==> config.mk <==
export PLATFORM = ihp-sg13g2
export DESIGN_NAME = class_score_accum_flat
export DESIGN_NICKNAME = d
export VERILOG_FILES = /design/src/rtl/class_score_accum_if.sv /design/src/rtl/class_score_accum.sv /design/src/flat_wrapper.sv
export SDC_FILE = /design/constraint.sdc
export NUM_CORES = 1
export LEC_CHECK = 0
export BUFFER_PORTS_ARGS = -buffer_cell sg13g2_buf_2
export CAP_MARGIN = 30
export CELL_PAD_IN_SITES_DETAIL_PLACEMENT = 1
export CELL_PAD_IN_SITES_GLOBAL_PLACEMENT = 2
export CORE_MARGIN = 20
export CORE_UTILIZATION = 34
export CTS_BUF_LIST = sg13g2_buf_4
export CTS_CLUSTER_SIZE = 5
export DETAILED_ROUTE_END_ITERATION = 6
export GPL_TIMING_DRIVEN = 0
export PLACE_DENSITY_LB_ADDON = 0.1
export SLEW_MARGIN = 10
export SYNTH_ARGS = -nofsm -noshare
export SYNTH_HDL_FRONTEND = slang
export SYNTH_SLANG_ARGS = --single-unit
==> constraint.sdc <==
create_clock -name Clk -period 2.05 [get_ports Clk]
set_input_delay 0.205 -clock Clk [delete_from_list [all_inputs] [get_ports Clk]]
set_output_delay 0.205 -clock Clk [all_outputs]
set_load 0.005 [all_outputs]
==> src/rtl/class_score_accum_if.sv <==
// Handshake and score bus between the term producer, class_score_accum and the argmax consumer.
interface class_score_accum_if #(
   parameter int unsigned NUM_SIZE  = 26,
   parameter int unsigned TERM_SIZE = 16
);
   localparam int unsigned BUS_W = NUM_SIZE * 10;

   logic                 Start;
   logic                 InValid;
   logic                 InReady;
   logic [TERM_SIZE-1:0] InTerm;
   logic                 OutValid;
   logic                 OutReady;
   logic [BUS_W-1:0]     Num;
   logic                 Busy;
   logic                 Overflow;

   modport master (
      output Start, InValid, InTerm, OutReady,
      input  InReady, OutValid, Num, Busy, Overflow
   );

   modport slave (
      input  Start, InValid, InTerm, OutReady,
      output InReady, OutValid, Num, Busy, Overflow
   );
endinterface

==> src/rtl/class_score_accum.sv <==
// Accumulates NUM_TERMS signed terms per class into ten packed NUM_SIZE-bit scores.
// Optional macro SCORE_SATURATE_EN: saturating additions with a sticky Overflow flag.
module class_score_accum #(
   parameter int unsigned NUM_SIZE  = 26,
   parameter int unsigned TERM_SIZE = 16,
   parameter int unsigned NUM_TERMS = 32,
   parameter int unsigned CNT_W     = 16
) (
   input  logic               Clk,
   input  logic               GlobalReset,
   class_score_accum_if.slave bus
);
   localparam int unsigned NUM_CLASSES = 10;
   localparam int unsigned CLS_W       = 4;
   localparam int unsigned BUS_W       = NUM_SIZE * NUM_CLASSES;

   typedef enum logic [1:0] {IDLE, ACCUM, DONE} state_e;

   state_e                      state_q, state_d;
   logic signed [NUM_SIZE-1:0]  acc_q, acc_d;
   logic [CNT_W-1:0]            term_cnt_q, term_cnt_d;
   logic [CLS_W-1:0]            class_cnt_q, class_cnt_d;
   logic [BUS_W-1:0]            num_q, num_d;
   logic                        ovf_q, ovf_d;

   logic signed [NUM_SIZE-1:0]  term_ext;
   logic signed [NUM_SIZE-1:0]  sum;
   logic                        clamp;

   assign term_ext = NUM_SIZE'(signed'(bus.InTerm));

`ifdef SCORE_SATURATE_EN
   localparam logic [NUM_SIZE-1:0] SAT_MAX = {1'b0, {(NUM_SIZE-1){1'b1}}};
   localparam logic [NUM_SIZE-1:0] SAT_MIN = {1'b1, {(NUM_SIZE-1){1'b0}}};
   logic signed [NUM_SIZE:0] sum_wide;

   // One guard bit: the two top bits disagree exactly when the true sum is out of range.
   assign sum_wide = (NUM_SIZE+1)'(acc_q) + (NUM_SIZE+1)'(term_ext);
   assign clamp    = sum_wide[NUM_SIZE] ^ sum_wide[NUM_SIZE-1];
   assign sum      = !clamp ? sum_wide[NUM_SIZE-1:0] :
                     (sum_wide[NUM_SIZE] ? SAT_MIN : SAT_MAX);
`else
   assign sum   = acc_q + term_ext;
   assign clamp = 1'b0;
`endif

   always_ff @(posedge Clk) begin
      if (GlobalReset) begin
         state_q     <= IDLE;
         acc_q       <= '0;
         term_cnt_q  <= '0;
         class_cnt_q <= '0;
         num_q       <= '0;
         ovf_q       <= 1'b0;
      end else begin
         state_q     <= state_d;
         acc_q       <= acc_d;
         term_cnt_q  <= term_cnt_d;
         class_cnt_q <= class_cnt_d;
         num_q       <= num_d;
         ovf_q       <= ovf_d;
      end
   end

   always_comb begin
      state_d     = state_q;
      acc_d       = acc_q;
      term_cnt_d  = term_cnt_q;
      class_cnt_d = class_cnt_q;
      num_d       = num_q;
      ovf_d       = ovf_q;
      case (state_q)
         IDLE: begin
            if (bus.Start) begin
               state_d     = ACCUM;
               acc_d       = '0;
               term_cnt_d  = '0;
               class_cnt_d = '0;
               num_d       = '0;
               ovf_d       = 1'b0;
            end
         end
         ACCUM: begin
            if (bus.InValid) begin
               if (clamp) ovf_d = 1'b1;
               // Closing term writes the finished score straight into its slot.
               if (term_cnt_q == CNT_W'(NUM_TERMS - 1)) begin
                  num_d[NUM_SIZE*class_cnt_q +: NUM_SIZE] = sum;
                  acc_d       = '0;
                  term_cnt_d  = '0;
                  class_cnt_d = class_cnt_q + CLS_W'(1);
                  if (class_cnt_q == CLS_W'(NUM_CLASSES - 1)) state_d = DONE;
               end else begin
                  acc_d      = sum;
                  term_cnt_d = term_cnt_q + CNT_W'(1);
               end
            end
         end
         DONE: begin
            if (bus.OutReady) state_d = IDLE;
         end
         default: state_d = IDLE;
      endcase
   end

   assign bus.InReady  = (state_q == ACCUM);
   assign bus.OutValid = (state_q == DONE);
   assign bus.Busy     = (state_q != IDLE);
   assign bus.Num      = num_q;
   assign bus.Overflow = ovf_q;
endmodule
==> src/flat_wrapper.sv <==
// flat-port wrapper written by rule: the top's interface ports become plain ports
module class_score_accum_flat 
#(
   parameter int unsigned NUM_SIZE  = 26,
   parameter int unsigned TERM_SIZE = 16,
   parameter int unsigned NUM_TERMS = 32,
   parameter int unsigned CNT_W     = 16
)
  (Clk, GlobalReset, bus_Start, bus_InValid, bus_InTerm, bus_OutReady, bus_InReady, bus_OutValid, bus_Num, bus_Busy, bus_Overflow);
  class_score_accum_if #(.NUM_SIZE(NUM_SIZE), .TERM_SIZE(TERM_SIZE)) bus_i ();
  input  logic Clk;
  input  logic GlobalReset;
  input wire logic [$bits(bus_i.Start)-1:0] bus_Start;
  input wire logic [$bits(bus_i.InValid)-1:0] bus_InValid;
  input wire logic [$bits(bus_i.InTerm)-1:0] bus_InTerm;
  input wire logic [$bits(bus_i.OutReady)-1:0] bus_OutReady;
  output wire logic [$bits(bus_i.InReady)-1:0] bus_InReady;
  output wire logic [$bits(bus_i.OutValid)-1:0] bus_OutValid;
  output wire logic [$bits(bus_i.Num)-1:0] bus_Num;
  output wire logic [$bits(bus_i.Busy)-1:0] bus_Busy;
  output wire logic [$bits(bus_i.Overflow)-1:0] bus_Overflow;
  assign bus_i.Start = bus_Start;
  assign bus_i.InValid = bus_InValid;
  assign bus_i.InTerm = bus_InTerm;
  assign bus_i.OutReady = bus_OutReady;
  assign bus_InReady = bus_i.InReady;
  assign bus_OutValid = bus_i.OutValid;
  assign bus_Num = bus_i.Num;
  assign bus_Busy = bus_i.Busy;
  assign bus_Overflow = bus_i.Overflow;
  class_score_accum #(.NUM_SIZE(NUM_SIZE), .TERM_SIZE(TERM_SIZE), .NUM_TERMS(NUM_TERMS), .CNT_W(CNT_W)) u_core (.Clk(Clk), .GlobalReset(GlobalReset), .bus(bus_i));
endmodule
==> results.sh, run 1 <==
export IMPL_grt_total_usage_pct=12.3
export IMPL_violations="max-fanout violations, negative setup slack"
export IMPL_synth_xor_area_share_pct=2.50
export IMPL_ioPinCount=285
export IMPL_antenna_cells=0
export IMPL_die_h_um=341
export IMPL_htree_num_levels=4
export IMPL_path_common_cell="a221oi_1"
export IMPL_fmax_ghz=0.386
export IMPL_cts_tree="done"
export IMPL_cpMaxStageDelayCell="a221oi_1"
export IMPL_syn_area_per_cell_um2=15.3
export IMPL_cts_sinks=308
export IMPL_critPathKind="reg2reg"
export IMPL_area_growth_pct=33.2
export IMPL_finalHoldViolations=0
export IMPL_maxCapViolCount=0
export IMPL_rsz0062_at_grt="true"
export IMPL_final_core_util_pct=46.3
export IMPL_yosys_area_top_type="dfrbpq_1"
export IMPL_clk_latency_ns=0.51
export IMPL_p_leak_nw=2910
export IMPL_place_ws_ns=-1.31
export IMPL_synth_top_area_share_pct=49.0
export IMPL_reg2reg_slack_ns=-0.54
export IMPL_synthSimpleGateAreaFrac_pct=21.3
export IMPL_synth_mux_area_share_pct=1.33
export IMPL_drc_errors=0
export IMPL_finalWeightedCongestion=0.557
export IMPL_first_pass_iters=4
export IMPL_seq_area_um2=15100
export IMPL_wl_metal2_um=54500
export IMPL_grt_antenna_before_repair=0
export IMPL_slew_viol_final=0
export IMPL_power_mw=13.1
export IMPL_synth_cell_types=36
export IMPL_wl_metal4_um=4290
export IMPL_rr_endpoint="u_core.bus.Num[253]$_SDFFE_PP0P_"
export IMPL_setup_slack_ns=-0.539
export IMPL_die_area_um2=116000
export IMPL_drive_gt1_share_pct=24.6
export IMPL_yosys_warnings=1
export IMPL_fin_skew_ns=0.0354
export IMPL_grtUsagemetal2_pct=27.7
export IMPL_dp_hpwl_um=89100
export IMPL_metal3_length_um=54000
export IMPL_multi_input_area_um2=13700
export IMPL_clockBufferDepth=3
export IMPL_clk_pin_slew_ns=0.05
export IMPL_synth_comb_area_leader="simple AND/OR/NAND/NOR gates"
export IMPL_busiest_layer="Metal2"
export IMPL_slowest_delay_ns=0.26
export IMPL_r2r_cells=16
export IMPL_endpoint_kind="flip-flop"
export IMPL_yosys_top_cells_area="dfrbpq_1 (49%), o21ai_1 (6.7%), nand2_1 (5.8%)"
export IMPL_synth_seq_area_share_pct=49.0
export IMPL_tightest_slew_ns=0.459
export IMPL_rows=78
export IMPL_root_buffer="buf_4"
export IMPL_max_slew_margin_pct=81.7
export IMPL_grt_util_metal4_pct=0.537
export IMPL_vias=17800
export IMPL_grt_remaining_overflow=0
export IMPL_yosys_register_bits=308
export IMPL_core_region_area_um2=88600
export IMPL_crit_chain="nor2_2 -> buf_1 -> o21ai_1 -> a221oi_1 -> a221oi_1 -> buf_4 -> a221oi_1 -> buf_4 -> mux2_2 -> xor2_1 -> buf_8 -> a221oi_1 -> nand3b_1 -> nand4_1 -> buf_8 -> a21o_1"
export IMPL_cts_buffers=81
export IMPL_path_max_fanout=8
export IMPL_synthCells=2019
export IMPL_r2r_start="u_core.acc_q[6]$_SDFFE_PP0P_"
export IMPL_dr_first_iter_drc_count=1048
export IMPL_routedWlPerCell_um=37.8
export IMPL_required_ns=2.43
export IMPL_synth_area_um2=30800
export IMPL_die_w_um=341
export IMPL_grt_pass1_wl_um=158000
export IMPL_cp_data_arrival_time_ns=2.97
export IMPL_setup_viol=233
export IMPL_antenna_left=0
export IMPL_cp_buffers_inverters=5
export IMPL_vias_per_cell=5.96
export IMPL_outcome="complete, but fails checks"
export IMPL_wirelength_um=113000
export IMPL_finalNetCount=3003
export IMPL_tap_cells=0
export IMPL_first_global_vias=18500
export IMPL_path_delay_family="compound AO/OA/AOI/OAI gates"
export IMPL_use_metal3_pct=21.7
export IMPL_nFillCells=6375
export IMPL_initial_utilization_pct=34.8
export IMPL_grt_max_degree=17
export IMPL_synth_compound_area_share_pct=17.9
export IMPL_period_minus_slack_ns=2.59
export IMPL_finalCritPeriodShare_pct=126
export IMPL_drv_fanout=1
export IMPL_ir_worst_vdd_mv=7.56
export IMPL_hold_class="in2reg"
export IMPL_final_cell_mix="buf_2 (401), buf_1 (318), tiehi (308)"
export IMPL_startpoint_type="flip-flop"
export IMPL_final_common_cell="buf_2"
export IMPL_hold_end="u_core.acc_q[0]$_SDFFE_PP0P_"
export IMPL_hp_start="bus_InTerm[0]"
export IMPL_min_path_cells=4
export IMPL_port_buffers=269
export IMPL_p_per_area_nw_per_um2=321
[metal layers]
layer,vias to the layer above,share of wire [%]
Metal5,-,0.19
Metal2,8496,48
Metal3,521,48
Metal1,8766,-
Metal4,24,3.8
[cell usage after synthesis]
cell      count
and3_1        8
nand2_1     245
a21oi_2       1
mux2_2        1
inv_1        45
buf_1       200
or4_1         4
or2_1        24
nor3_1       52
xnor2_1      32
nor2_1      241
buf_4        12
nor2b_1      20
nand3b_1     13
tiehi         1
o21ai_1     229
tielo         1
nand4_1      12
nor2_2        3
nand3_1      31
buf_2        56
buf_8         3
or3_1        12
a221oi_1     43
and2_1       57
a22oi_1     145
xor2_1       21
nand2b_1     37
mux2_1       13
and4_1        4
mux4_1        4
a21oi_1      70
dfrbpq_1    308
nor4_2        4
a21o_1       46
nor4_1       21
[cell type report]
type | instances | area share, %
buffer | 237 | 5.72
clock buffer | 81 | 2.87
clock inverter | 8 | 0.133
inverter | 45 | 0.655
multi-input combinational | 1393 | 33.4
sequential | 308 | 36.8
tie | 309 | 5.47
timing repair buffer | 607 | 14.9
[worst max-delay path by stage]
| stage | startpoint | end | cells past startpoint |
|---|---|---|---|
| finish | u_core.acc_q[6]$_SDFFE_PP0P_ | u_core.bus.Num[253]$_SDFFE_PP0P_ | 16 |
| global route | u_core.acc_q[6]$_SDFFE_PP0P_ | u_core.bus.Num[43]$_SDFFE_PP0P_ | 18 |
| CTS | u_core.acc_q[6]$_SDFFE_PP0P_ | u_core.bus.Num[253]$_SDFFE_PP0P_ | 17 |
| detailed placement | u_core.class_cnt_q[0]$_SDFFE_PP0P_ | u_core.bus.Num[222]$_SDFFE_PP0P_ | 14 |
| global placement | bus_InTerm[1] | u_core.bus.Num[257]$_SDFFE_PP0P_ | 16 |
| floorplan | bus_InTerm[0] | u_core.bus.Num[189]$_SDFFE_PP0P_ | 17 |
[stage by stage]
step	cell area, um2	TNS [ns]	hold slack (ns)	cells
after global routing	41000	-112.08	0.0290	2988
final	41000	-76.44	0.0642	2988
after floorplan	33100	-2.15	0.270	2326
after global placement	35500	-141.09	0.270	2595
after detailed placement	36400	-213.38	0.275	2708
after CTS	39500	-86.53	0.0173	2904
[report_power, final]
group	total (mW)	internal (mW)	switching (mW)
clock network	3.11	1.47	1.64
logic	1.82	0.712	1.11
registers	8.21	8.19	0.0247
total	13.1	10.4	2.78
[flip-flops by register name, indices dropped and copies added (netlist names)]
signal	flops
u_core.acc_q	26
u_core.class_cnt_q	4
u_core.bus.Num	260
u_core.state_q	2
u_core.term_cnt_q	16
[kinds of logic (layout without fill, tap and decap cells)]
kind of cell	count (synthesis)	in the layout
buf+inv	316	978
compound gates	534	534
other cells	2	309
simple gates	788	788
xor+xnor	53	53
mux	18	18
flops	308	308
[tightest hold or removal path: cells and delay by family]
kind | cells | cell delay (ns)
xor+xnor | 1 | 0.14
buf+inv | 1 | 0.05
compound gates | 1 | 0.09
simple gates | 1 | 0.04
[what timing repair did]
item / CTS / global route
hold buffers: 1 / 1
pin swaps: 116 / 109
setup buffers: 129 / 108
gates cloned: 0 / 0
endpoints found under the setup margin: 287 / 284
hold endpoints to repair: 1 / 1
gates resized for setup: 230 / 182
No activity file was read; power rests on OpenSTA's default activity.
==> inputs of run 2 (changes only) <==
- SKIP_LAST_GASP: default -> 1
==> results.sh, run 2 (synthesis gave the netlist of run 1 again) <==
export IMPL_finalNetCount=3030
export IMPL_antenna_left=0
export IMPL_finalWeightedCongestion=0.557
export IMPL_multi_input_area_um2=13800
export IMPL_port_buffers=269
export IMPL_grt_pass1_wl_um=158000
export IMPL_fin_skew_ns=0.0461
export IMPL_htree_num_levels=4
export IMPL_p_leak_nw=2890
export IMPL_final_common_cell="buf_2"
export IMPL_area_growth_pct=34.3
export IMPL_endpoint_kind="flip-flop"
export IMPL_antenna_cells=0
export IMPL_seq_area_um2=15100
export IMPL_r2r_start="u_core.acc_q[6]$_SDFFE_PP0P_"
export IMPL_core_region_area_um2=88600
export IMPL_vias_per_cell=5.96
export IMPL_setup_slack_ns=-0.587
export IMPL_p_per_area_nw_per_um2=320
export IMPL_grt_antenna_before_repair=0
export IMPL_outcome="complete, but fails checks"
export IMPL_clk_latency_ns=0.52
export IMPL_cts_tree="done"
export IMPL_grt_max_degree=17
export IMPL_startpoint_type="flip-flop"
export IMPL_grt_remaining_overflow=0
export IMPL_die_w_um=341
export IMPL_rr_endpoint="u_core.bus.Num[221]$_SDFFE_PP0P_"
export IMPL_metal3_length_um=54400
export IMPL_final_cell_mix="buf_2 (399), buf_1 (339), tiehi (308)"
export IMPL_dr_first_iter_drc_count=1053
export IMPL_hold_end="u_core.acc_q[0]$_SDFFE_PP0P_"
export IMPL_hp_start="bus_InTerm[0]"
export IMPL_period_minus_slack_ns=2.64
export IMPL_setup_viol=227
export IMPL_first_pass_iters=4
export IMPL_rows=78
export IMPL_die_h_um=341
export IMPL_r2r_cells=16
export IMPL_drv_fanout=1
export IMPL_dp_hpwl_um=89100
export IMPL_ioPinCount=285
export IMPL_min_path_cells=4
export IMPL_tightest_slew_ns=0.488
export IMPL_cts_sinks=308
export IMPL_maxCapViolCount=0
export IMPL_final_core_util_pct=46.7
export IMPL_required_ns=2.46
export IMPL_wirelength_um=114000
export IMPL_tap_cells=0
export IMPL_nFillCells=6379
export IMPL_grt_total_usage_pct=12.3
export IMPL_root_buffer="buf_4"
export IMPL_cts_buffers=81
export IMPL_hold_class="in2reg"
export IMPL_max_slew_margin_pct=80.5
export IMPL_routedWlPerCell_um=37.7
export IMPL_reg2reg_slack_ns=-0.59
export IMPL_initial_utilization_pct=34.8
export IMPL_path_max_fanout=8
export IMPL_drive_gt1_share_pct=25.0
export IMPL_die_area_um2=116000
export IMPL_dr_max_layer_used="Metal5"
export IMPL_cp_data_arrival_time_ns=3.05
export IMPL_critPathKind="reg2reg"
export IMPL_drc_errors=0
export IMPL_ir_worst_vdd_mv=7.75
export IMPL_finalHoldViolations=0
export IMPL_fmax_ghz=0.379
export IMPL_slew_viol_final=0
export IMPL_wl_metal2_um=55100
export IMPL_wl_metal4_um=4180
export IMPL_power_mw=13.2
export IMPL_first_global_vias=18500
export IMPL_finalSetupTns_ns=-77.52
export IMPL_violations="max-fanout violations, negative setup slack"
export IMPL_vias=18000
export IMPL_rsz0062_at_grt="true"
export IMPL_largest_register_ffs=260
export IMPL_finalCritPeriodShare_pct=129
export IMPL_clockBufferDepth=3
export IMPL_clk_pin_slew_ns=0.05
==> run 2: cell count changes in the layout (fill, tap and decap cells not counted), sizes merged <==
cell  delta
buf     +27
==> run 2: worst max-delay path: stages, from the launching register on <==
cell	delay, ns
dfrbpq_2	0.20
a22oi_1	0.13
o21ai_1	0.13
a221oi_1	0.16
a221oi_1	0.15
buf_4	0.12
a221oi_1	0.26
buf_4	0.18
mux2_2	0.19
xor2_1	0.15
buf_8	0.12
a221oi_1	0.15
nand3b_1	0.12
nand4_1	0.16
buf_8	0.14
buf_1	0.09
a21o_1	0.11
==> run 2: stage by stage <==
stage,cells,setup slack [ns],area (um2),hold WS [ns]
CTS,2904,-0.585,39300,0.0173
floorplan,2326,-0.125,33100,0.270
global route,3015,-0.703,41300,0.0135
finish,3015,-0.587,41300,0.0663
detailed placement,2708,-1.31,36400,0.275
global placement,2595,-0.944,35500,0.270
==> run 2: report_power, final <==
group	internal, mW	switching (mW)
clock	1.47	1.65
sequential	8.19	0.0253
combinational	0.764	1.14
==> run 2: what timing repair did <==
item,4_1_cts,5_1_grt
gates resized for setup,181,234
endpoints found under the hold margin,1,3
hold buffers,1,1
pin swaps,87,136
setup buffers,129,140
gates cloned,0,0
endpoints found under the setup margin,287,285
==> run 2: cell type report <==
class                      instances  area share [%]
clock inverter                     8           0.132
buffer                           227            5.44
multi-input combinational       1393            33.3
sequential                       308            36.5
tie                              309            5.43
timing repair buffer             644            15.7
inverter                          45           0.606
clock buffer                      81            2.84
==> run 2: worst max-delay path by stage <==
stage,depth (start not counted),slack [ns],end,start
6_report,16,-0.59,u_core.bus.Num[221]$_SDFFE_PP0P_,u_core.acc_q[6]$_SDFFE_PP0P_
5_1_grt,16,-0.70,u_core.bus.Num[221]$_SDFFE_PP0P_,u_core.acc_q[6]$_SDFFE_PP0P_
4_1_cts,17,-0.58,u_core.bus.Num[253]$_SDFFE_PP0P_,u_core.acc_q[6]$_SDFFE_PP0P_
3_5_place_dp,14,-1.31,u_core.bus.Num[222]$_SDFFE_PP0P_,u_core.class_cnt_q[0]$_SDFFE_PP0P_
3_3_place_gp,16,-0.94,u_core.bus.Num[257]$_SDFFE_PP0P_,bus_InTerm[1]
2_1_floorplan,17,-0.12,u_core.bus.Num[189]$_SDFFE_PP0P_,bus_InTerm[0]
==> run 2: per-layer routing <==
layer / vias up / track usage (%)
Metal3: 535 / 21.6
Metal4: 8 / 0.464
Metal2: 8610 / 27.8
Metal5: - / 0
Metal1: 8812 / -
==> inputs of run 3 (changes only) <==
- CAP_MARGIN: 30 -> 20
- CORE_ASPECT_RATIO: default -> 0.5
==> results.sh, run 3 (synthesis gave the netlist of run 1 again) <==
export IMPL_routedWlPerCell_um=36.9
export IMPL_fmax_ghz=0.382
export IMPL_grt_total_usage_pct=11.7
export IMPL_cp_data_arrival_time_ns=2.95
export IMPL_ioPinCount=285
export IMPL_grt_max_degree=17
export IMPL_rsz0062_at_grt="true"
export IMPL_cts_buffers=80
export IMPL_fin_skew_ns=0.0340
export IMPL_slew_viol_final=0
export IMPL_seq_area_um2=15100
export IMPL_tap_cells=0
export IMPL_die_h_um=253
export IMPL_dr_first_iter_drc_count=972
export IMPL_hold_class="in2reg"
export IMPL_finalNetCount=2992
export IMPL_tightest_slew_ns=0.460
export IMPL_path_max_fanout=5
export IMPL_drc_errors=0
export IMPL_first_pass_iters=5
export IMPL_first_global_vias=18200
export IMPL_holdWs_ns=0.115
export IMPL_max_slew_margin_pct=81.7
export IMPL_wl_metal4_um=3020
export IMPL_power_mw=13.1
export IMPL_wirelength_um=110000
export IMPL_drive_gt1_share_pct=22.3
export IMPL_cts_tree="done"
export IMPL_grt_util_metal4_pct=0.137
export IMPL_finalSetupTns_ns=-81.77
export IMPL_cts_sinks=308
export IMPL_p_leak_nw=2930
export IMPL_critPathKind="reg2reg"
export IMPL_p_per_area_nw_per_um2=324
export IMPL_drv_fanout=1
export IMPL_grtUsagemetal2_pct=26.5
export IMPL_core_region_area_um2=88400
export IMPL_clk_pin_slew_ns=0.04
export IMPL_final_common_cell="buf_2"
export IMPL_outcome="complete, but fails checks"
export IMPL_setup_slack_ns=-0.566
export IMPL_maxCapViolCount=0
export IMPL_place_ws_ns=-1.21
export IMPL_port_buffers=269
export IMPL_metal3_length_um=52700
export IMPL_violations="max-fanout violations, negative setup slack"
export IMPL_busiest_layer="Metal2"
export IMPL_period_minus_slack_ns=2.62
export IMPL_die_area_um2=118000
export IMPL_area_growth_pct=31.5
export IMPL_seqPwrFrac_pct=62.6
export IMPL_switchingPower_mw=2.79
export IMPL_root_buffer="buf_4"
export IMPL_grt_pass1_wl_um=154000
export IMPL_power_frac_clock_pct=23.9
export IMPL_placed_cells=2708
export IMPL_fin_cells=2976
export IMPL_finalWeightedCongestion=0.501
export IMPL_rows=55
export IMPL_use_metal3_pct=20.6
export IMPL_finalCritPeriodShare_pct=128
export IMPL_antenna_cells=0
export IMPL_ir_worst_vdd_mv=12.4
export IMPL_finalHoldViolations=0
export IMPL_grt_antenna_before_repair=1
export IMPL_grt_remaining_overflow=0
export IMPL_vias_per_cell=5.85
export IMPL_antenna_left=0
export IMPL_combinationalPowerShare_pct=13.4
export IMPL_dp_hpwl_um=86600
export IMPL_htree_num_levels=4
export IMPL_vias=17400
export IMPL_multi_input_area_um2=13600
export IMPL_endpoint_kind="flip-flop"
export IMPL_setup_viol=229
export IMPL_final_cell_mix="buf_2 (372), buf_1 (362), tiehi (308)"
export IMPL_p_int_mw=10.3
export IMPL_clockBufferDepth=3
export IMPL_nFillCells=6339
export IMPL_wl_metal2_um=53900
export IMPL_startpoint_type="flip-flop"
export IMPL_die_w_um=466
export IMPL_clk_latency_ns=0.48
export IMPL_initial_utilization_pct=34.8
export IMPL_largest_register_ffs=260
export IMPL_required_ns=2.38
export IMPL_swShare_pct=21.3
[run 3: critical path, cell delays in order, from the launching register on]
cell	delay [ns]
dfrbpq_1	0.19
buf_8	0.08
buf_1	0.09
nor2_1	0.05
a221oi_1	0.15
nand3_1	0.13
a221oi_1	0.17
buf_4	0.16
buf_2	0.08
o21ai_1	0.12
or2_1	0.17
a221oi_1	0.23
buf_2	0.15
a21o_1	0.13
nand4_1	0.11
buf_2	0.12
a22oi_1	0.14
buf_2	0.16
o21ai_1	0.07
[run 3: final cells by class]
| class | instances | share of cell area, % |
|---|---|---|
| Sequential cell | 308 | 37.3 |
| Multi-Input combinational cell | 1393 | 33.7 |
| Timing Repair Buffer | 596 | 14.2 |
| Buffer | 238 | 5.59 |
| Tie cell | 309 | 5.54 |
| Clock buffer | 81 | 2.90 |
| Inverter | 45 | 0.623 |
| Clock inverter | 6 | 0.0852 |
[run 3: worst paths after layout]
path                                                       from                                to  slack [ns]  depth (start not counted)
worst max-delay path               u_core.acc_q[6]$_SDFFE_PP0P_  u_core.bus.Num[107]$_SDFFE_PP0P_       -0.57                         18
worst min-delay path                              bus_InTerm[0]  u_core.bus.Num[130]$_SDFFE_PP0P_        0.12                          5
worst max register to register     u_core.acc_q[6]$_SDFFE_PP0P_  u_core.bus.Num[107]$_SDFFE_PP0P_       -0.57                         18
worst min register to register  u_core.bus.Num[31]$_SDFFE_PP0P_   u_core.bus.Num[31]$_SDFFE_PP0P_        0.29                          2
[run 3: layer usage]
| layer | up-vias | share of wire [%] |
|---|---|---|
| Metal5 | - | 0.18 |
| Metal4 | 17 | 2.8 |
| Metal3 | 388 | 48 |
| Metal2 | 8270 | 49 |
| Metal1 | 8738 | - |
[run 3: what timing repair did]
action                                  4_1_cts  5_1_grt
setup buffers                               238       50
endpoints found under the setup margin      284      286
pin swaps                                    99       59
hold buffers                                  1        0
gates resized for setup                     247       56
endpoints found under the hold margin         1        0
[run 3: per-stage QoR]
step / area [um2] / util [%]
after global routing: 40500 / 45.8
after CTS: 40100 / 45.3
after detailed placement: 36400 / 41.1
after floorplan: 33100 / -
final: 40500 / 45.8
after global placement: 35500 / 40.2
[run 3: power by group through the flow]
stage / Combinational, mW / Sequential, mW / Clock, mW
3_5_place_dp: 1.38 / 8.30 / 0
3_3_place_gp: 1.30 / 8.30 / 0
2_1_floorplan: 0.806 / 8.30 / 0
6_report: 1.76 / 8.21 / 3.14
5_1_grt: 1.91 / 8.20 / 3.42
4_1_cts: 1.68 / 8.20 / 3.15
